$ cat src/rtl/pcnt_pkg.sv
// Shared types and default sizes for the programmable up/down counter.
package pcnt_pkg;

    // Boundary behaviour; RSVD is treated exactly like WRAP.
    typedef enum logic [1:0] {
        WRAP    = 2'd0,
        SAT     = 2'd1,
        ONESHOT = 2'd2,
        RSVD    = 2'd3
    } cnt_mode_e;

    localparam int DEF_WIDTH  = 8;
    localparam int DEF_STEP_W = 4;
    localparam int DEF_PRE_W  = 8;

endpackage : pcnt_pkg

$ cat src/rtl/pcnt_prescaler.sv
// Tick divider: one tick for every div+1 cycles with en high.
// The phase holds while en is low; restart forces it back to zero.
module pcnt_prescaler #(
    parameter int PRE_W = 8
) (
    input  logic             clk,
    input  logic             rst_n,
    input  logic             restart,
    input  logic             en,
    input  logic [PRE_W-1:0] div,
    output logic             tick
);

    logic [PRE_W-1:0] pre_q, pre_d;

    // Terminal phase reached; >= keeps it safe if div shrinks mid-count.
    assign tick = en && !restart && (pre_q >= div);

    // Next phase: restart > terminal rollover > advance > hold.
    always_comb begin
        pre_d = pre_q;
        if (restart)      pre_d = '0;
        else if (tick)    pre_d = '0;
        else if (en)      pre_d = pre_q + 1'b1;
    end

    // Phase register.
    always_ff @(posedge clk or negedge rst_n) begin
        if (!rst_n) pre_q <= '0;
        else        pre_q <= pre_d;
    end

endmodule : pcnt_prescaler

$ cat src/rtl/prog_counter_v2.sv
// Programmable bounded up/down counter with WRAP / SAT / ONESHOT boundary
// handling. Define PCNT_PRESCALE_EN to build the tick prescaler; without it
// every enabled cycle is a tick and pre_div is ignored.
module prog_counter_v2
    import pcnt_pkg::*;
#(
    parameter int WIDTH  = DEF_WIDTH,
    parameter int STEP_W = DEF_STEP_W,
    parameter int PRE_W  = DEF_PRE_W
) (
    input  logic              clk,
    input  logic              rst_n,
    input  logic              clear,
    input  logic              load,
    input  logic              enable,
    input  logic              up_down,
    input  logic [1:0]        mode,
    input  logic [WIDTH-1:0]  load_value,
    input  logic [WIDTH-1:0]  min_count,
    input  logic [WIDTH-1:0]  max_count,
    input  logic [STEP_W-1:0] step,
    input  logic [PRE_W-1:0]  pre_div,
    output logic [WIDTH-1:0]  count,
    output logic              tc,
    output logic              zero,
    output logic              cfg_err,
    output logic              wrap_pulse,
    output logic              done,
    output logic              overflow
);

    logic [WIDTH-1:0] count_q, count_d;
    logic             done_q, done_d;
    logic             ovf_q, ovf_d;
    logic             wp_q, wp_d;

    logic      cnt_en, pre_tick, tick, restart;
    logic      is_wrap, is_oneshot;
    cnt_mode_e mode_e;

    assign mode_e     = cnt_mode_e'(mode);
    assign is_wrap    = (mode_e == WRAP) || (mode_e == RSVD);
    assign is_oneshot = (mode_e == ONESHOT);

    assign cfg_err = (min_count > max_count);
    assign restart = clear || load;
    assign cnt_en  = enable && !done_q && !cfg_err;

`ifdef PCNT_PRESCALE_EN
    pcnt_prescaler #(.PRE_W(PRE_W)) u_pre (
        .clk     (clk),
        .rst_n   (rst_n),
        .restart (restart),
        .en      (cnt_en),
        .div     (pre_div),
        .tick    (pre_tick)
    );
`else
    logic unused_pre_div;
    assign unused_pre_div = ^pre_div;
    assign pre_tick       = 1'b1;
`endif

    assign tick = cnt_en && pre_tick;

    // One extra bit so a step past either bound is seen, not truncated.
    logic [WIDTH:0] cnt_x, step_x, min_x, max_x, sum_up, lim_dn;
    logic           up_ok, dn_ok, bnd;

    // Next-state: clear > load > tick > hold, with boundary handling.
    always_comb begin
        cnt_x   = {1'b0, count_q};
        step_x  = (WIDTH+1)'(step);
        min_x   = {1'b0, min_count};
        max_x   = {1'b0, max_count};
        sum_up  = cnt_x + step_x;
        lim_dn  = min_x + step_x;
        up_ok   = (sum_up <= max_x);
        dn_ok   = (cnt_x >= lim_dn);
        bnd     = 1'b0;
        count_d = count_q;
        done_d  = done_q;
        ovf_d   = ovf_q;
        wp_d    = 1'b0;
        if (clear) begin
            count_d = min_count;
            done_d  = 1'b0;
            ovf_d   = 1'b0;
        end else if (load) begin
            // With inverted bounds the clamp is meaningless, take the value raw.
            if (cfg_err)                   count_d = load_value;
            else if (load_value < min_count) count_d = min_count;
            else if (load_value > max_count) count_d = max_count;
            else                           count_d = load_value;
            done_d = 1'b0;
            ovf_d  = 1'b0;
        end else if (tick && (step != '0)) begin
            if (up_down) begin
                if (up_ok) count_d = sum_up[WIDTH-1:0];
                else begin
                    bnd     = 1'b1;
                    count_d = is_wrap ? min_count : max_count;
                end
            end else begin
                if (dn_ok) count_d = count_q - step_x[WIDTH-1:0];
                else begin
                    bnd     = 1'b1;
                    count_d = is_wrap ? max_count : min_count;
                end
            end
            if (bnd) begin
                wp_d = 1'b1;
                if (is_wrap)    ovf_d  = 1'b1;
                if (is_oneshot) done_d = 1'b1;
            end
        end
    end

    // Count and registered status flags.
    always_ff @(posedge clk or negedge rst_n) begin
        if (!rst_n) begin
            count_q <= '0;
            done_q  <= 1'b0;
            ovf_q   <= 1'b0;
            wp_q    <= 1'b0;
        end else begin
            count_q <= count_d;
            done_q  <= done_d;
            ovf_q   <= ovf_d;
            wp_q    <= wp_d;
        end
    end

    assign count      = count_q;
    assign done       = done_q;
    assign overflow   = ovf_q;
    assign wrap_pulse = wp_q;
    assign tc         = up_down ? (count_q == max_count) : (count_q == min_count);
    assign zero       = (count_q == '0);

endmodule : prog_counter_v2

$ cat config.mk
export PLATFORM = asap7
export DESIGN_NAME = prog_counter_v2
export DESIGN_NICKNAME = d
export VERILOG_FILES = /design/src/rtl/pcnt_pkg.sv /design/src/rtl/pcnt_prescaler.sv /design/src/rtl/prog_counter_v2.sv
export SDC_FILE = /design/constraint.sdc
export NUM_CORES = 1
export LEC_CHECK = 0
export BUFFER_PORTS_ARGS = -buffer_cell BUFx4_ASAP7_75t_R
export CORE_ASPECT_RATIO = 2
export CORE_MARGIN = 1.5
export CORE_UTILIZATION = 45
export CORNER = BC
export DETAILED_ROUTE_END_ITERATION = 10
export PLACE_DENSITY = 0.76
export SYNTH_ARGS = -nofsm -noshare
export SYNTH_HDL_FRONTEND = slang
export SYNTH_SLANG_ARGS = --single-unit
$ cat constraint.sdc
# times in ps, capacitances in fF
create_clock -name clk -period 630 [get_ports clk]
set_input_delay 31.5 -clock clk [delete_from_list [all_inputs] [get_ports clk]]
set_output_delay 31.5 -clock clk [all_outputs]
set_load 10 [all_outputs]
$ cat asap7_excerpts/config.mk
# From asap7/config.mk (excerpt)
# The design's config.mk overrides what is set with ?=.
export DONT_USE_CELLS          = *x1p*_ASAP7* *xp*_ASAP7*
export DONT_USE_CELLS          += SDF* ICG*
export MIN_ROUTING_LAYER       ?= M2
export MIN_CLK_ROUTING_LAYER   ?= M4
export MAX_ROUTING_LAYER       ?= M7
$ cat asap7_excerpts/tech.lef
# From asap7/lef/asap7_tech_1x_201209.lef (excerpt)
LAYER M2
  TYPE ROUTING ;
  DIRECTION HORIZONTAL ;
  WIDTH 0.018 ;
  PITCH 0.045 0.036 ;
END M2
LAYER M3
  TYPE ROUTING ;
  DIRECTION VERTICAL ;
  PITCH 0.036 ;
  WIDTH 0.018 ;
END M3
LAYER M4
  TYPE ROUTING ;
  DIRECTION HORIZONTAL ;
  PITCH 0.048 ;
  WIDTH 0.024 ;
END M4
LAYER M5
  TYPE ROUTING ;
  DIRECTION VERTICAL ;
  PITCH 0.048 ;
  WIDTH 0.024 ;
END M5
LAYER M6
  TYPE ROUTING ;
  DIRECTION HORIZONTAL ;
  PITCH 0.064 ;
  WIDTH 0.032 ;
END M6
LAYER M7
  TYPE ROUTING ;
  DIRECTION VERTICAL ;
  PITCH 0.064 ;
  WIDTH 0.032 ;
  TYPE ROUTING ;
  DIRECTION VERTICAL ;
END M7
# From asap7/lef/asap7sc7p5t_28_R_1x_220121a.lef (excerpt)
SITE asap7sc7p5t
  CLASS CORE ;
  SIZE 0.054 BY 0.270 ;
END asap7sc7p5t
$ cat asap7_excerpts/setRC.tcl
# From asap7/setRC.tcl (excerpt)
# kohm/um and fF/um, for estimates until the routed wires are extracted.
set_layer_rc -layer M2 -resistance 4.62311E-02 -capacitance 1.84542E-01
set_layer_rc -layer M3 -resistance 3.63251E-02 -capacitance 1.53955E-01
set_layer_rc -layer M4 -resistance 2.03083E-02 -capacitance 1.89434E-01
set_layer_rc -layer M5 -resistance 1.93005E-02 -capacitance 1.71593E-01
set_layer_rc -layer M6 -resistance 1.18619E-02 -capacitance 1.76146E-01
set_layer_rc -layer M7 -resistance 1.25311E-02 -capacitance 1.47030E-01
set_wire_rc -signal -resistance 3.23151E-02 -capacitance 1.73323E-01
set_wire_rc -clock -resistance 5.13971E-02 -capacitance 1.44549E-01
$ cat asap7_excerpts/cells.lib
/* Excerpt of the cell library that the flow read, with its values unchanged. Cells: for some kinds
   of gate, the type with the most instances after synthesis of the first run. It also covers part
   of the worst setup path after layout of the first run. Delay tables are given for some arcs of
   that path, cut to the rows and columns near its slews and loads. Of an arc's conditions, only
   those that set its delay on the path are kept. All files have the units and conditions of the
   first. Everything else is left out. */
/* asap7/lib/NLDM/asap7sc7p5t_AO_RVT_FF_nldm_211120.lib.gz */
library (asap7sc7p5t_AO_RVT_FF_nldm_211120) {
  delay_model : table_lookup;
  capacitive_load_unit (1,ff);
  leakage_power_unit : "1pW";
  time_unit : "1ps";
  voltage_unit : "1V";
  input_threshold_pct_fall : 50;
  input_threshold_pct_rise : 50;
  nom_temperature : 0;
  nom_voltage : 0.77;
  output_threshold_pct_fall : 50;
  output_threshold_pct_rise : 50;
  slew_lower_threshold_pct_fall : 10;
  slew_lower_threshold_pct_rise : 10;
  slew_upper_threshold_pct_fall : 90;
  slew_upper_threshold_pct_rise : 90;
  operating_conditions (PVT_0P77V_0C) {
    process : 1;
    temperature : 0;
    voltage : 0.77;
  }
  lu_table_template (delay_template_7x7_x1) {
    variable_1 : input_net_transition;
    variable_2 : total_output_net_capacitance;
  }
  cell (AO21x1_ASAP7_75t_R) {
    area : 0.08748;
    leakage_power () {
      value : 82.0151;
    }
    pin (Y) {
      direction : output;
      function : "(A1 * A2) + (B)";
      max_capacitance : 46.08;
    }
    pin (A1) {
      direction : input;
      capacitance : 0.620008;
    }
    pin (A2) {
      direction : input;
      capacitance : 0.634173;
    }
    pin (B) {
      direction : input;
      capacitance : 0.634463;
    }
  }
  cell (AO221x1_ASAP7_75t_R) {
    area : 0.1458;
    pin (Y) {
      direction : output;
      function : "(A1 * A2) + (B1 * B2) + (C)";
      max_capacitance : 46.08;
      timing () {
        related_pin : "C";
        timing_sense : positive_unate;
        timing_type : combinational;
        when : "(A1 * !A2 * B1 * !B2)";
        cell_fall (delay_template_7x7_x1) {
          index_1 ("5, 10");
          index_2 ("0.72, 1.44");
          values ( \
            "20.9785, 23.5442", \
            "22.1031, 24.6781" \
          );
        }
      }
    }
    pin (A1) {
      direction : input;
      capacitance : 0.524398;
    }
    pin (A2) {
      direction : input;
      capacitance : 0.490212;
    }
    pin (B1) {
      direction : input;
      capacitance : 0.570435;
    }
    pin (B2) {
      direction : input;
      capacitance : 0.537586;
    }
    pin (C) {
      direction : input;
      capacitance : 0.534412;
    }
  }
}
/* asap7/lib/NLDM/asap7sc7p5t_INVBUF_RVT_FF_nldm_220122.lib.gz */
library (asap7sc7p5t_INVBUF_RVT_FF_nldm_211120) {
  lu_table_template (delay_template_7x7_x1) {
    variable_1 : input_net_transition;
    variable_2 : total_output_net_capacitance;
  }
  cell (INVx1_ASAP7_75t_R) {
    area : 0.04374;
    leakage_power () {
      value : 32.6162;
    }
    pin (Y) {
      direction : output;
      function : "!A";
      max_capacitance : 46.08;
      timing () {
        related_pin : "A";
        timing_sense : negative_unate;
        timing_type : combinational;
        cell_rise (delay_template_7x7_x1) {
          index_1 ("80, 160, 320");
          index_2 ("5.76, 11.52");
          values ( \
            "41.2033, 59.6935", \
            "55.8996, 80.5968", \
            "75.924, 109.691" \
          );
        }
      }
    }
    pin (A) {
      direction : input;
      capacitance : 0.683716;
    }
  }
}
/* asap7/lib/NLDM/asap7sc7p5t_OA_RVT_FF_nldm_211120.lib.gz */
library (asap7sc7p5t_OA_RVT_FF_nldm_211120) {
  lu_table_template (delay_template_7x7_x1) {
    variable_1 : input_net_transition;
    variable_2 : total_output_net_capacitance;
  }
  cell (OA211x2_ASAP7_75t_R) {
    area : 0.11664;
    leakage_power () {
      value : 109.87;
    }
    pin (Y) {
      direction : output;
      function : "(A1 * B * C) + (A2 * B * C)";
      max_capacitance : 92.16;
      timing () {
        related_pin : "C";
        timing_sense : positive_unate;
        timing_type : combinational;
        when : "(A1 * A2 * B)";
        cell_fall (delay_template_7x7_x1) {
          index_1 ("10, 20, 40, 80");
          index_2 ("1.44, 2.88");
          values ( \
            "28.6706, 31.5883", \
            "31.9513, 34.8739", \
            "39.046, 41.9706", \
            "51.105, 54.2167" \
          );
        }
      }
    }
    pin (A1) {
      direction : input;
      capacitance : 0.541166;
    }
    pin (A2) {
      direction : input;
      capacitance : 0.570419;
    }
    pin (B) {
      direction : input;
      capacitance : 0.437017;
    }
    pin (C) {
      direction : input;
      capacitance : 0.447261;
    }
  }
}
/* asap7/lib/NLDM/asap7sc7p5t_SIMPLE_RVT_FF_nldm_211120.lib.gz */
library (asap7sc7p5t_SIMPLE_RVT_FF_nldm_250407) {
  cell (AND2x2_ASAP7_75t_R) {
    area : 0.08748;
    cell_leakage_power : 91.3895;
    leakage_power () {
      value : 91.3895;
    }
    pin (Y) {
      direction : output;
      function : "(A * B)";
      max_capacitance : 92.16;
    }
    pin (A) {
      direction : input;
      capacitance : 0.565527;
    }
    pin (B) {
      direction : input;
      capacitance : 0.577011;
    }
  }
  cell (NAND2x1_ASAP7_75t_R) {
    area : 0.08748;
    cell_leakage_power : 73.0228;
    leakage_power () {
      value : 73.0228;
    }
    pin (Y) {
      direction : output;
      function : "(!A) + (!B)";
      max_capacitance : 46.08;
    }
    pin (A) {
      direction : input;
      capacitance : 1.07898;
    }
    pin (B) {
      direction : input;
      capacitance : 1.08055;
    }
  }
}
/* asap7/lib/NLDM/asap7sc7p5t_SEQ_RVT_FF_nldm_220123.lib */
library (asap7sc7p5t_SEQ_RVT_FF_nldm_220123) {
  lu_table_template (delay_template_7x7) {
    variable_1 : input_net_transition;
    variable_2 : total_output_net_capacitance;
  }
  cell (DFFASRHQNx1_ASAP7_75t_R) {
    area : 0.37908;
    pin (QN) {
      direction : output;
      function : "IQN";
      max_capacitance : 46.08;
      timing () {
        related_pin : "CLK";
        timing_sense : non_unate;
        timing_type : rising_edge;
        cell_fall (delay_template_7x7) {
          index_1 ("10, 20, 40");
          index_2 ("11.52, 23.04, 46.08");
          values ( \
            "73.4601, 101.169, 154.744", \
            "76.2625, 103.966, 157.508", \
            "80.4174, 108.155, 161.747" \
          );
        }
      }
    }
    pin (CLK) {
      direction : input;
      capacitance : 0.503152;
    }
    pin (D) {
      direction : input;
      capacitance : 0.623429;
    }
    pin (RESETN) {
      direction : input;
      capacitance : 0.802909;
    }
    pin (SETN) {
      direction : input;
      capacitance : 1.16446;
    }
    ff (IQN,IQNN) {
      clear : "!SETN";
      clocked_on : "CLK";
      next_state : "!D";
      preset : "!RESETN";
    }
  }
}
# After elaboration in Yosys (flattened, before gate mapping)
# Cells that the tools add are included.
[classes] mux=32 magnitude_cmp=5 n_addsub=3 reduce_logical=15 eq_ne=4
[op_table] cell="8-bit two-way mux" n=11
[op_table] cell="1-bit two-way mux" n=21
[op_table] cell="8-bit by 4-bit adder with 9-bit output" n=2
[op_table] cell="8-bit equality test" n=2
[op_table] cell="8-bit greater-than comparator" n=2
[op_table] cell="3-bit nonzero test" n=4
[op_table] cell="8-bit by 9-bit >= comparator with 1-bit output" n=1
[op_table] cell="9-bit by 8-bit less-or-equal comparator with 1-bit output" n=1
[op_table] cell="8-bit logical NOT" n=1
[op_table] cell="8-bit < comparator" n=1
[op_table] cell="8-bit by 4-bit subtractor with 8-bit output" n=1
[op_table] cell="3-bit AND reduction" n=2
[op_table] cell="2-bit equality test (second input constant)" n=2
[op_table] cell="4-bit nonzero test" n=1
[op_table] cell="1-bit logical AND" n=3
[op_table] cell="1-bit logical NOT" n=2
[op_table] cell="2-bit logical NOT" n=1
[op_table] cell="1-bit logical OR" n=1
[word_totals] word_cells=63 ff_bits=11 inputBits=44 output_inout_bits=14

# Longest topological paths before layout
# Gate-level depths: netlist of the first run.
[logic_depth] word_depth=11 depth_mapped=17

# Worst setup path before layout of the first run
# No wires, ideal clock.
[synth_timing] path_kind="register to register" startpoint="register count_q[1] (netlist: count[1])" endpoint="register count_q[2] (netlist: count[2])" path_buffers=2 synth_period_minus_slack_ps=388.3 path_stages_with_launch=14 slack_ps=241.7 arrival_time_ps=373.3 setup_time_ps=15.0 cell_sequence="DFFASRHQNx1 > INVx1 > FAx1 > AO21x1 > AO221x2 > BUFx6f > NAND2x1 > OA221x2 > AND3x1 > OA221x2 > BUFx6f > OR4x1 > OA211x2 > AOI21x1"
[synth_via] elab_chain_cells=7 elab_cells_between_ends=10 classes_between="2 x add/sub; 2 x order compare; 6 x mux"
[synth_rtl] element="from (decl)" line_no="prog_counter_v2.sv:32" text="logic [WIDTH-1:0] count_q, count_d;"
[synth_rtl] element="from (signal assigned)" line_no="prog_counter_v2.sv:127" text="count_q <= count_d;"
[synth_rtl] element="8-bit by 4-bit adder with 9-bit output" line_no="prog_counter_v2.sv:76" text="sum_up = cnt_x + step_x;"
[synth_rtl] element="9-bit by 8-bit less-or-equal comparator with 1-bit output" line_no="prog_counter_v2.sv:78" text="up_ok = (sum_up <= max_x);"
[synth_rtl] element="8-bit two-way mux" line_no="prog_counter_v2.sv:99" text="if (up_ok) count_d = sum_up[WIDTH-1:0];"
[synth_rtl] element="8-bit two-way mux (*)" line_no="prog_counter_v2.sv:98" text="if (up_down) begin"
[synth_rtl] element="8-bit two-way mux (*)" line_no="prog_counter_v2.sv:97" text="end else if (tick && (step != '0)) begin"
[synth_rtl] element="8-bit two-way mux (*)" line_no="prog_counter_v2.sv:89" text="end else if (load) begin"
[synth_rtl] element="8-bit two-way mux (*)" line_no="prog_counter_v2.sv:85" text="if (clear) begin"
# Every way passes the cells marked *; elsewhere a longest branch is shown, timed or not. The select of a mux whose other input is x is not followed.
# A chain may end at the register's enable or synchronous reset.

# Worst setup path in the final report of the first run
[layout_timing] startpoint="register count_q[5] (netlist: count[5])" endpoint="register count_q[6] (netlist: count[6])"
# The elaborated chain is that of the path after synthesis.

# The excerpt's cells in the synthesized netlist of the first run
[synth_cells_by_type] cell_type="AND2x2" n=46 total_area_um2=4.024
[synth_cells_by_type] cell_type="AO21x1" n=46 total_area_um2=4.024
[synth_cells_by_type] cell_type="INVx1" n=46 total_area_um2=2.012
[synth_cells_by_type] cell_type="NAND2x1" n=32 total_area_um2=2.799
[synth_cells_by_type] cell_type="OA211x2" n=27 total_area_um2=3.149
[synth_cells_by_type] cell_type="DFFASRHQNx1" n=11 total_area_um2=4.170
[synth_cells_by_type] cell_type="AO221x1" n=9 total_area_um2=1.312
[synth_cells_by_type] cell_type="types not in the excerpt (45)" n=262 total_area_um2=33.140
[synth_cells_by_type] cell_type="total" n=479 total_area_um2=54.631

# Slew, load and delay along the final worst setup path of the first run
# Loads are pin plus wire capacitance. Wire resistance can move a delay away from a plain table lookup.
[layout_path_start] path_kind="register to register" launch_clk_at_ps=35.9
[layout_arcs] cell_type="DFFASRHQNx1" pins="CLK->QN" edges="rise->fall" input_wire_delay_ps=0.0 in_slew_ps=11.2 output_load_fF=18.43 cell_delay_ps=88.7
[layout_arcs] cell_type="INVx1" pins="A->Y" edges="fall->rise" input_wire_delay_ps=3.6 in_slew_ps=107.1 output_load_fF=6.65 cell_delay_ps=48.9
[layout_arcs] cell_type="OA211x2" pins="A1->Y" edges="rise->rise" input_wire_delay_ps=1.3 in_slew_ps=64.4 output_load_fF=0.95 cell_delay_ps=30.6
[layout_arcs] cell_type="AO211x2" pins="B->Y" edges="rise->rise" input_wire_delay_ps=0.1 in_slew_ps=9.8 output_load_fF=0.94 cell_delay_ps=17.8
[layout_arcs] cell_type="OA21x2" pins="B->Y" edges="rise->rise" input_wire_delay_ps=0.1 in_slew_ps=8.0 output_load_fF=2.02 cell_delay_ps=17.7
[layout_arcs] cell_type="AO21x1" pins="A1->Y" edges="rise->rise" input_wire_delay_ps=0.1 in_slew_ps=10.4 output_load_fF=1.86 cell_delay_ps=16.6
[layout_arcs] cell_type="AO21x1" pins="A2->Y" edges="rise->rise" input_wire_delay_ps=0.1 in_slew_ps=14.4 output_load_fF=18.94 cell_delay_ps=60.4
[layout_arcs] cell_type="AOI21x1" pins="A1->Y" edges="rise->fall" input_wire_delay_ps=3.3 in_slew_ps=122.9 output_load_fF=3.22 cell_delay_ps=29.0
[layout_arcs] cell_type="OA211x2" pins="C->Y" edges="fall->fall" input_wire_delay_ps=0.7 in_slew_ps=39.7 output_load_fF=0.70 cell_delay_ps=37.4
[layout_arcs] cell_type="AO21x1" pins="B->Y" edges="fall->fall" input_wire_delay_ps=0.1 in_slew_ps=9.5 output_load_fF=0.76 cell_delay_ps=16.1
[layout_arcs] cell_type="AO221x1" pins="C->Y" edges="fall->fall" input_wire_delay_ps=0.1 in_slew_ps=7.3 output_load_fF=1.01 cell_delay_ps=22.5
[layout_capture] arrival_time_ps=431.2 required_ps=662.3 slack_ps=231.1

==> results of run 1 <==
[path summary, 6_finish.rpt]
kind                                   start  endpoint  slack [ps]  cells past startpoint
worst max-delay path                count[5]  count[6]         231                     10
worst max register to register      count[5]  count[6]         231                     10
min in group clk                min_count[0]  count[0]          25                      2
max in group asynchronous              rst_n  count[5]         612                      2
worst min-delay path                   rst_n  overflow           5                      2
worst min register to register      overflow  overflow          48                      2
[worst register-to-register path, delay by kind of cell (launching register included)]
| family | cells | stage delay [ps] |
|---|---|---|
| buf+inv | 1 | 52 |
| flops | 1 | 89 |
| compound gates | 9 | 254 |
[metal layers]
metal	wire (microns)	share of wire	vias to the layer above
M6	0	0	0
M1	-	-	1758
M4	93	0.064	69
M7	0	0	-
M5	95	0.066	0
M3	873	0.60	338
M2	385	0.27	2564
[cell type report]
class / count / area [sq um]
Timing Repair Buffer: 50 / 5.07
Tap cell: 114 / 3.32
Sequential cell: 11 / 4.17
Inverter: 54 / 2.48
Clock buffer: 4 / 0.379
Tie cell: 11 / 0.481
Fill cell: 676 / 60.0
Multi-Input combinational cell: 373 / 43.8
[kinds of logic after synthesis]
logic type | Yosys count
other cells | 1
flops | 11
xor+xnor | 28
compound gates | 182
simple gates | 151
buf+inv | 94
fa+ha+maj | 12
[placed cells by master, fill, tap and decap left out, drive strengths merged, types with 3 or more instances in the layout]
cell       instances
AND2              46
AND3              12
AND4               8
AND5               3
AO21              47
AO211              3
AO22               7
AO221             11
AO31               7
AO32               7
AOI21             12
AOI211             8
AOI22              5
AOI221             4
BUF               54
DFFASRHQN         11
FA                 6
INV               54
MAJ                6
NAND2             32
NAND3              4
NOR2              10
OA21              19
OA211             27
OA22               5
OA221              3
OAI21              9
OR2               11
OR3               15
OR4                8
TIEHI             11
XNOR2             24
XOR2               4
[stage by stage]
step / cells / utilization
2_1_floorplan: 489 / -
3_3_place_gp: 612 / 0.495
3_5_place_dp: 612 / 0.495
4_1_cts: 617 / 0.499
5_1_grt: 617 / 0.499
6_report: 617 / 0.499
[flip-flops by register name, indices dropped and copies added (netlist names)]
signal	flops
overflow	1
count	8
wrap_pulse	1
done	1
[power groups by stage]
stage / clock network [W] / registers (W) / logic (W)
2_1_floorplan: 0 / 0.0000292 / 0.000240
3_3_place_gp: 0 / 0.0000380 / 0.000250
3_5_place_dp: 0 / 0.0000383 / 0.000252
4_1_cts: 0.0000226 / 0.0000379 / 0.000253
5_1_grt: 0.0000238 / 0.0000384 / 0.000262
6_report: 0.0000226 / 0.0000381 / 0.000255
==> results.json, run 1 <==
{
  "ir_drop_uv": 977,
  "finalCritPeriodShare": 0.633,
  "whs_ps": 5.02,
  "fin_ws_ps": 231,
  "critPathMaxFanout": 19,
  "ctsResizeCount": 0,
  "post_dp_cell_area_sq_um": 59.2,
  "p_int_w": 0.000161,
  "slew_violations": 0,
  "postCtsSetupBuffers": 0,
  "tightest_slew_ps": 124,
  "synth-main-ff-cell": "DFFASRHQNx1",
  "slowest_delay_ps": 89,
  "crit_path_start_kind": "flop",
  "fp.dieW_microns": 10.8,
  "netSwitchingPower_w": 0.000155,
  "grt_usage": 0.0863,
  "dr.pass1.iters": 5,
  "synth_cell_types": 52,
  "wire_per_inst_microns": 2.35,
  "use_m2": 0.140,
  "skew_ps": 1.20,
  "vias": 4729,
  "dieArea_sq_um": 201,
  "status": "complete, no violations",
  "tns_ps": 0,
  "path_buf_inv": 1,
  "synth_common_cells": "46 x AND2x2, 46 x AO21x1, 46 x INVx1, 32 x NAND2x1, 27 x OA211x2",
  "tritoncts": "built",
  "ys_seq_area_frac": 0.0763,
  "io_pins": 58,
  "cts_buffers": 3,
  "hold_buffers": 1,
  "path_common_cell": "AO21x1",
  "p_seq_frac": 0.121,
  "gp_congestion": 0.594,
  "cpLargestDelayFamily": "compound AO/OA/AOI/OAI gates",
  "drc": 0,
  "crit_slowest_cell": "DFFASRHQNx1",
  "cts_root_buf": "BUFx4",
  "crit_type": "flop to flop",
  "yosys.area.top_type_share": 0.0763,
  "hold_class": "input port to asynchronous set/reset pin",
  "n_antenna_cell": 0,
  "grt_overflow": 0,
  "yosys.area_share.xor_xnor": 0.0822,
  "viasPerCell": 7.66,
  "finalInstanceArea_sq_um": 59.7,
  "final_hold_viol_count": 0,
  "synth_area_leaders": "DFFASRHQNx1 7.6%, AND2x2 7.4%, AO21x1 7.4%",
  "synth-compound-area-share": 0.424,
  "synth_seq_cells": 11,
  "yosys.area_share.simple": 0.258,
  "clockBufferDepth": 2,
  "setup_violations": 0,
  "combPwrFrac": 0.808,
  "syn_area_per_cell_sq_um": 0.114,
  "numPortBuffers": 49,
  "fmax_mhz": 2510,
  "synth_comb_area_leader": "compound AO/OA/AOI/OAI gates",
  "rsz0062_at_grt": "false",
  "period_minus_slack_ps": 399,
  "yosysTopAreaCell": "DFFASRHQNx1",
  "nNetsFinal": 554,
  "drt_iter0_drc": 154,
  "cts.htree.levels": 1,
  "syn2layout_area_growth_pct": 9.21,
  "power.total_w": 0.000316,
  "cts.clk_slew.worst_paths_ps": 12,
  "initial_core_util": 0.457,
  "busiest_layer": "M3",
  "drive_above_1_share": 0.461,
  "slew-limit-headroom": 0.614,
  "cp.required_ps": 662,
  "maxCapViolations": 0,
  "p_leak_nw": 35.8,
  "grt_first_pass_wirelength_microns": 2190,
  "p_sw_frac": 0.491,
  "ys_warn_count": 1,
  "synth_adder_area_share": 0.0368,
  "grt_start_max_net_pins": 24,
  "drt_wl_total_microns": 1450,
  "syn-instance-count": 479,
  "coreArea_sq_um": 120,
  "grt_pass1_vias": 4455,
  "netlist_area_sq_um": 54.6,
  "ant_nets": 0,
  "cp_data_arrival_time_ps": 431,
  "dp_slack_ps": 222,
  "grtUsagem4": 0.00495,
  "setup.worst_path.end_class": "flop",
  "grt_use_m3": 0.224,
  "clkSinkCount": 11,
  "die_h_microns": 18.6,
  "clk_latency_ps": 36,
  "hpwl_microns": 1210,
  "pwr-share-clk": 0.072,
  "synthArstFlopShare": 1.00,
  "power.density_nw_per_um2": 5290,
  "rows": 57,
  "path_cells": "INVx1 -> OA211x2 -> AO211x2 -> OA21x2 -> AO21x1 -> AO21x1 -> AOI21x1 -> OA211x2 -> AO21x1 -> AO221x1"
}
Note: power is estimated with default switching activity, not from simulation.
==> inputs of run 2 (changes only) <==
- PLACE_DENSITY: 0.76 -> 0.79
- clock period: 630 -> 340 ps (I/O delays scaled with it)
==> results.json, run 2 (synthesis results as in run 1) <==
{
  "dr.pass1.iters": 4,
  "crit_path_start_kind": "flop",
  "grt_overflow": 0,
  "viasPerCell": 7.48,
  "grt_start_max_net_pins": 24,
  "dpl.cell_count": 636,
  "path_cells": "INVx3 -> AND2x4 -> FAx1 -> BUFx3 -> XNOR2x2 -> XNOR2x2 -> MAJx2 -> MAJx2 -> AND3x2 -> OA221x2 -> NOR2x2 -> OA211x2 -> OA21x2",
  "final_common_cell": "BUFx4",
  "hold_class": "input port to asynchronous set/reset pin",
  "drive_above_1_share": 0.503,
  "grt_first_pass_wirelength_microns": 2330,
  "clockBufferDepth": 2,
  "reg2reg_slack_ps": 6,
  "combPwrFrac": 0.840,
  "rr_endpoint": "count[7]",
  "crit_slowest_cell": "DFFASRHQNx1",
  "cts_buffers": 3,
  "finalCritPeriodShare": 0.982,
  "vias": 4869,
  "slowest_delay_ps": 48,
  "status": "complete, no violations",
  "p_sw_frac": 0.477,
  "grt_usage": 0.0925,
  "r2r-start": "count[0]",
  "critPathMaxFanout": 7,
  "hpwl_microns": 1260,
  "layout_common_cells": "52 x BUFx4, 46 x AO21x1, 45 x AND2x2",
  "gp_congestion": 0.580,
  "fmax_mhz": 2990,
  "clkSinkCount": 11,
  "tightest_slew_ps": 93.1,
  "coreArea_sq_um": 120,
  "p_seq_frac": 0.094,
  "io_pins": 58,
  "die_h_microns": 18.6,
  "clk_latency_ps": 36,
  "cts_root_buf": "BUFx4",
  "p_leak_nw": 38.8,
  "cp.required_ps": 363,
  "p_int_w": 0.000333,
  "slew_violations": 0,
  "period_minus_slack_ps": 334,
  "setup.worst_path.end_class": "flop",
  "fp.dieW_microns": 10.8,
  "maxCapViolations": 0,
  "initial_core_util": 0.457,
  "final_hold_viol_count": 0,
  "skew_ps": 1.05,
  "power.total_w": 0.000636,
  "largest_reg_flops": 8,
  "path_buf_inv": 2,
  "rows": 57,
  "drc": 0,
  "cts.htree.levels": 1,
  "netSwitchingPower_w": 0.000304,
  "setup_violations": 0,
  "dieArea_sq_um": 201,
  "cpLargestDelayFamily": "compound AO/OA/AOI/OAI gates",
  "pwr-share-clk": 0.066,
  "cp_data_arrival_time_ps": 357,
  "power.density_nw_per_um2": 10100,
  "numPortBuffers": 49,
  "crit_type": "flop to flop",
  "slew-limit-headroom": 0.709,
  "ir_drop_uv": 1960,
  "drt_wl_total_microns": 1520,
  "n_antenna_cell": 0,
  "nNetsFinal": 588,
  "wire_per_inst_microns": 2.34,
  "rr_worst_depth": 13,
  "cts.clk_slew.worst_paths_ps": 12,
  "fin_cells": 651,
  "drt_iter0_drc": 127,
  "syn2layout_area_growth_pct": 15.8,
  "tritoncts": "built",
  "grt_pass1_vias": 4763,
  "ant_nets": 0
}
==> run 2: changes by cell type in the layout (fill, tap and decap cells not counted), moves of 2 or more <==
cell / change
BUFx3: +28
BUFx6f: +3
INVx1: -2
INVx3: +2
==> run 2: final cells by class <==
cell class | count | area, sq um
Fill cell | 663 | 56.4
Tap cell | 114 | 3.32
Timing Repair Buffer | 82 | 8.03
Tie cell | 11 | 0.481
Sequential cell | 11 | 4.17
Clock buffer | 4 | 0.379
Multi-Input combinational cell | 375 | 44.3
Inverter | 54 | 2.54
==> run 2: tightest hold or removal path, stage by stage <==
cell and delay (ps):
BUFx2 10, BUFx4 16, BUFx2 24
==> run 2: per-stage QoR <==
stage	hold WS, ps	TNS [ps]	cell area (sq um)	worst slack, ps	utilization
after global placement	26.1	-3.66	61.6	-2.18	0.515
after global routing	9.90	-0.524	63.3	-0.255	0.529
after detailed placement	25.8	-8.43	61.6	-2.96	0.515
after CTS	8.30	0	62.9	4.17	0.525
final	9.56	0	63.3	5.97	0.529
after floorplan	0.0965	-11.6	55.3	-5.12	-
==> run 2: layer usage <==
| layer | wire, microns | track usage |
|---|---|---|
| M3 | 905 | 0.231 |
| M7 | 0 | 0 |
| M2 | 390 | 0.147 |
| M6 | 0 | 0 |
| M5 | 122 | 0.0522 |
| M4 | 106 | 0.00764 |
==> run 2: timing repair <==
item / 4_1_cts / 5_1_grt
resized for setup: 1 / 0
pin swaps: 3 / 4
setup buffers: 3 / 4
hold buffers: 2 / 0
cloned: 2 / 0
endpoints found under the setup margin: 4 / 8
endpoints found under the hold margin: 11 / 0
==> run 2: how the worst max path moves through the flow <==
stage                            start        to  slack (ps)  cells past startpoint
after global routing          count[0]  count[2]        -0.3                     14
after global placement    min_count[0]  count[2]          -2                     16
after floorplan               count[1]  count[2]          -5                     13
after detailed placement  min_count[0]  count[2]          -3                     16
after CTS                     count[0]  count[5]           4                     13
final                         count[0]  count[7]           6                     13
==> run 2: power by group through the flow <==
stage / logic, W / clock network (W) / registers [W]
4_1_cts: 0.000523 / 0.0000421 / 0.0000599
3_3_place_gp: 0.000503 / 0 / 0.0000599
3_5_place_dp: 0.000509 / 0 / 0.0000603
6_report: 0.000534 / 0.0000421 / 0.0000600
5_1_grt: 0.000550 / 0.0000439 / 0.0000606
2_1_floorplan: 0.000449 / 0 / 0.0000548
==> inputs of run 3 (changes only) <==
--- a/config.mk
+++ b/config.mk
@@ -12,5 +12,5 @@
 export CORNER = BC
 export DETAILED_ROUTE_END_ITERATION = 10
-export PLACE_DENSITY = 0.79
+export PLACE_DENSITY = 0.76
 export SYNTH_ARGS = -nofsm -noshare
 export SYNTH_HDL_FRONTEND = slang
==> constraint.sdc (replaced) <==
# times in ps, capacitances in fF
create_clock -name clk -period 320 [get_ports clk]
set_input_delay 64 -clock clk [delete_from_list [all_inputs] [get_ports clk]]
set_output_delay 64 -clock clk [all_outputs]
set_load 10 [all_outputs]
==> results.json, run 3 (synthesis results as in run 1) <==
{
  "status": "complete, but fails checks",
  "violations": "setup timing",
  "cp.required_ps": 343,
  "critPathMaxFanout": 8,
  "ant_nets": 0,
  "tritoncts": "built",
  "tns_ps": -205,
  "drt_iter0_drc": 79,
  "nFillCells": 669,
  "final_common_cell": "BUFx3",
  "cts_buffers": 3,
  "clockBufferDepth": 2,
  "fin_cells": 712,
  "layout_common_cells": "83 x BUFx3, 48 x BUFx4, 45 x AO21x1",
  "n_antenna_cell": 0,
  "register_area_sq_um": 4.17,
  "wire_per_inst_microns": 2.38,
  "dieArea_sq_um": 201,
  "die_h_microns": 18.6,
  "cts_root_buf": "BUFx4",
  "viasPerCell": 7.38,
  "dpl.cell_count": 692,
  "slew-limit-headroom": 0.770,
  "drc": 0,
  "skew_ps": 1.46,
  "coreArea_sq_um": 120,
  "fp.dieW_microns": 10.8,
  "dr.pass1.iters": 4,
  "power.density_nw_per_um2": 10600,
  "rsz0062_at_grt": "true",
  "drt-m2-wl_microns": 433,
  "initial_core_util": 0.457,
  "slew_violations": 0,
  "cp_data_arrival_time_ps": 368,
  "gp_congestion": 0.608,
  "fin_ws_ps": -24.9,
  "p_leak_nw": 44.7,
  "hold_class": "input port to asynchronous set/reset pin",
  "maxCapViolations": 0,
  "setup.worst_path.end_class": "flop",
  "numPortBuffers": 49,
  "vias": 5258,
  "cts.htree.levels": 1,
  "crit_type": "input port to flop",
  "nNetsFinal": 649,
  "multi_input_area_sq_um": 44.6,
  "wl_m3_microns": 997,
  "drive_above_1_share": 0.560,
  "hold_buffers": 0,
  "setup_violations": 11,
  "clkSinkCount": 11,
  "ir_drop_uv": 2390,
  "m4WireLength_microns": 113,
  "syn2layout_area_growth_pct": 27.9,
  "rows": 57,
  "crit_path_start_kind": "input port",
  "largest_reg_flops": 8,
  "hpwl_microns": 1390,
  "grt_overflow": 0,
  "post_dp_cell_area_sq_um": 66.9,
  "cts.clk_slew.worst_paths_ps": 12,
  "final_hold_viol_count": 0,
  "period_minus_slack_ps": 345,
  "fmax_mhz": 2900,
  "grt_start_max_net_pins": 19,
  "drt_wl_total_microns": 1690,
  "whs_ps": 26.1,
  "tightest_slew_ps": 73.6,
  "clk_latency_ps": 37,
  "io_pins": 58,
  "grt_first_pass_wirelength_microns": 2560,
  "grt_pass1_vias": 5149,
  "grt_usage": 0.102,
  "finalCritPeriodShare": 1.08,
  "finalInstanceArea_sq_um": 69.9,
  "top_layer": "M5"
}
[run 3: cell count changes in the layout (fill, tap and decap cells not counted), moves of 2 or more]
| cell | delta |
|---|---|
| BUFx6f | +9 |
| BUFx2 | -2 |
| BUFx12f | +3 |
| BUFx3 | +55 |
| INVx1 | -2 |
| BUFx4 | -4 |
| INVx2 | +2 |
[run 3: where the power goes]
group	switching, W	internal [W]
combinational	0.000313	0.000325
clock	0.0000195	0.0000264
sequential	0.00000968	0.0000503
total	0.000342	0.000402
[run 3: what timing repair did]
| item | CTS | global route |
|---|---|---|
| gates resized for setup | 21 | 2 |
| cloned | 4 | 0 |
| pin swaps | 25 | 12 |
| setup buffers | 11 | 1 |
| endpoints found under the setup margin | 11 | 11 |
[run 3: path summary, 6_finish.rpt]
path | start | to | slack, ps | cells after the start
setup / recovery | step[0] | count[1] | -25 | 17
hold / removal | rst_n | overflow | 26 | 1
setup reg to reg | count[0] | count[2] | -19 | 13
hold reg to reg | overflow | overflow | 48 | 2
max in group asynchronous | rst_n | count[5] | 281 | 1
min in group clk | overflow | overflow | 48 | 2
[run 3: per-stage QoR]
step | power (W) | setup slack, ps | util
2_1_floorplan | 0.000536 | -60.8 | -
3_3_place_gp | 0.000640 | -70.8 | 0.559
3_5_place_dp | 0.000647 | -79.3 | 0.559
4_1_cts | 0.000737 | -22.4 | 0.583
5_1_grt | 0.000762 | -31.1 | 0.584
6_report | 0.000744 | -24.9 | 0.584
[run 3: layer usage]
metal | GRT usage | vias to the layer above
M2 | 0.159 | 2843
M4 | 0.00949 | 100
M1 | - | 1955
M3 | 0.254 | 360
M7 | 0 | -
M5 | 0.0607 | 0
M6 | 0 | 0
[run 3: critical path, cell delays in order]
cell	delay, ps
BUFx12f	10
NAND2x2	6
FAx1	23
INVx1	16
FAx1	21
XNOR2x2	26
XNOR2x2	25
OA222x2	23
OR3x2	25
AO21x1	18
AO21x2	21
BUFx6f	17
BUFx6f	15
NAND2x2	6
OA211x2	20
OR3x1	12
OA21x2	15
[run 3: area by class of cell]
type	instances	share of cell area
flip-flops and latches	11	0.0597
well taps	114	0.0476
inverters	54	0.0369
repair buffers	143	0.206
tie cells	11	0.00688
clock buffers	4	0.00542
multi-input cells	375	0.638
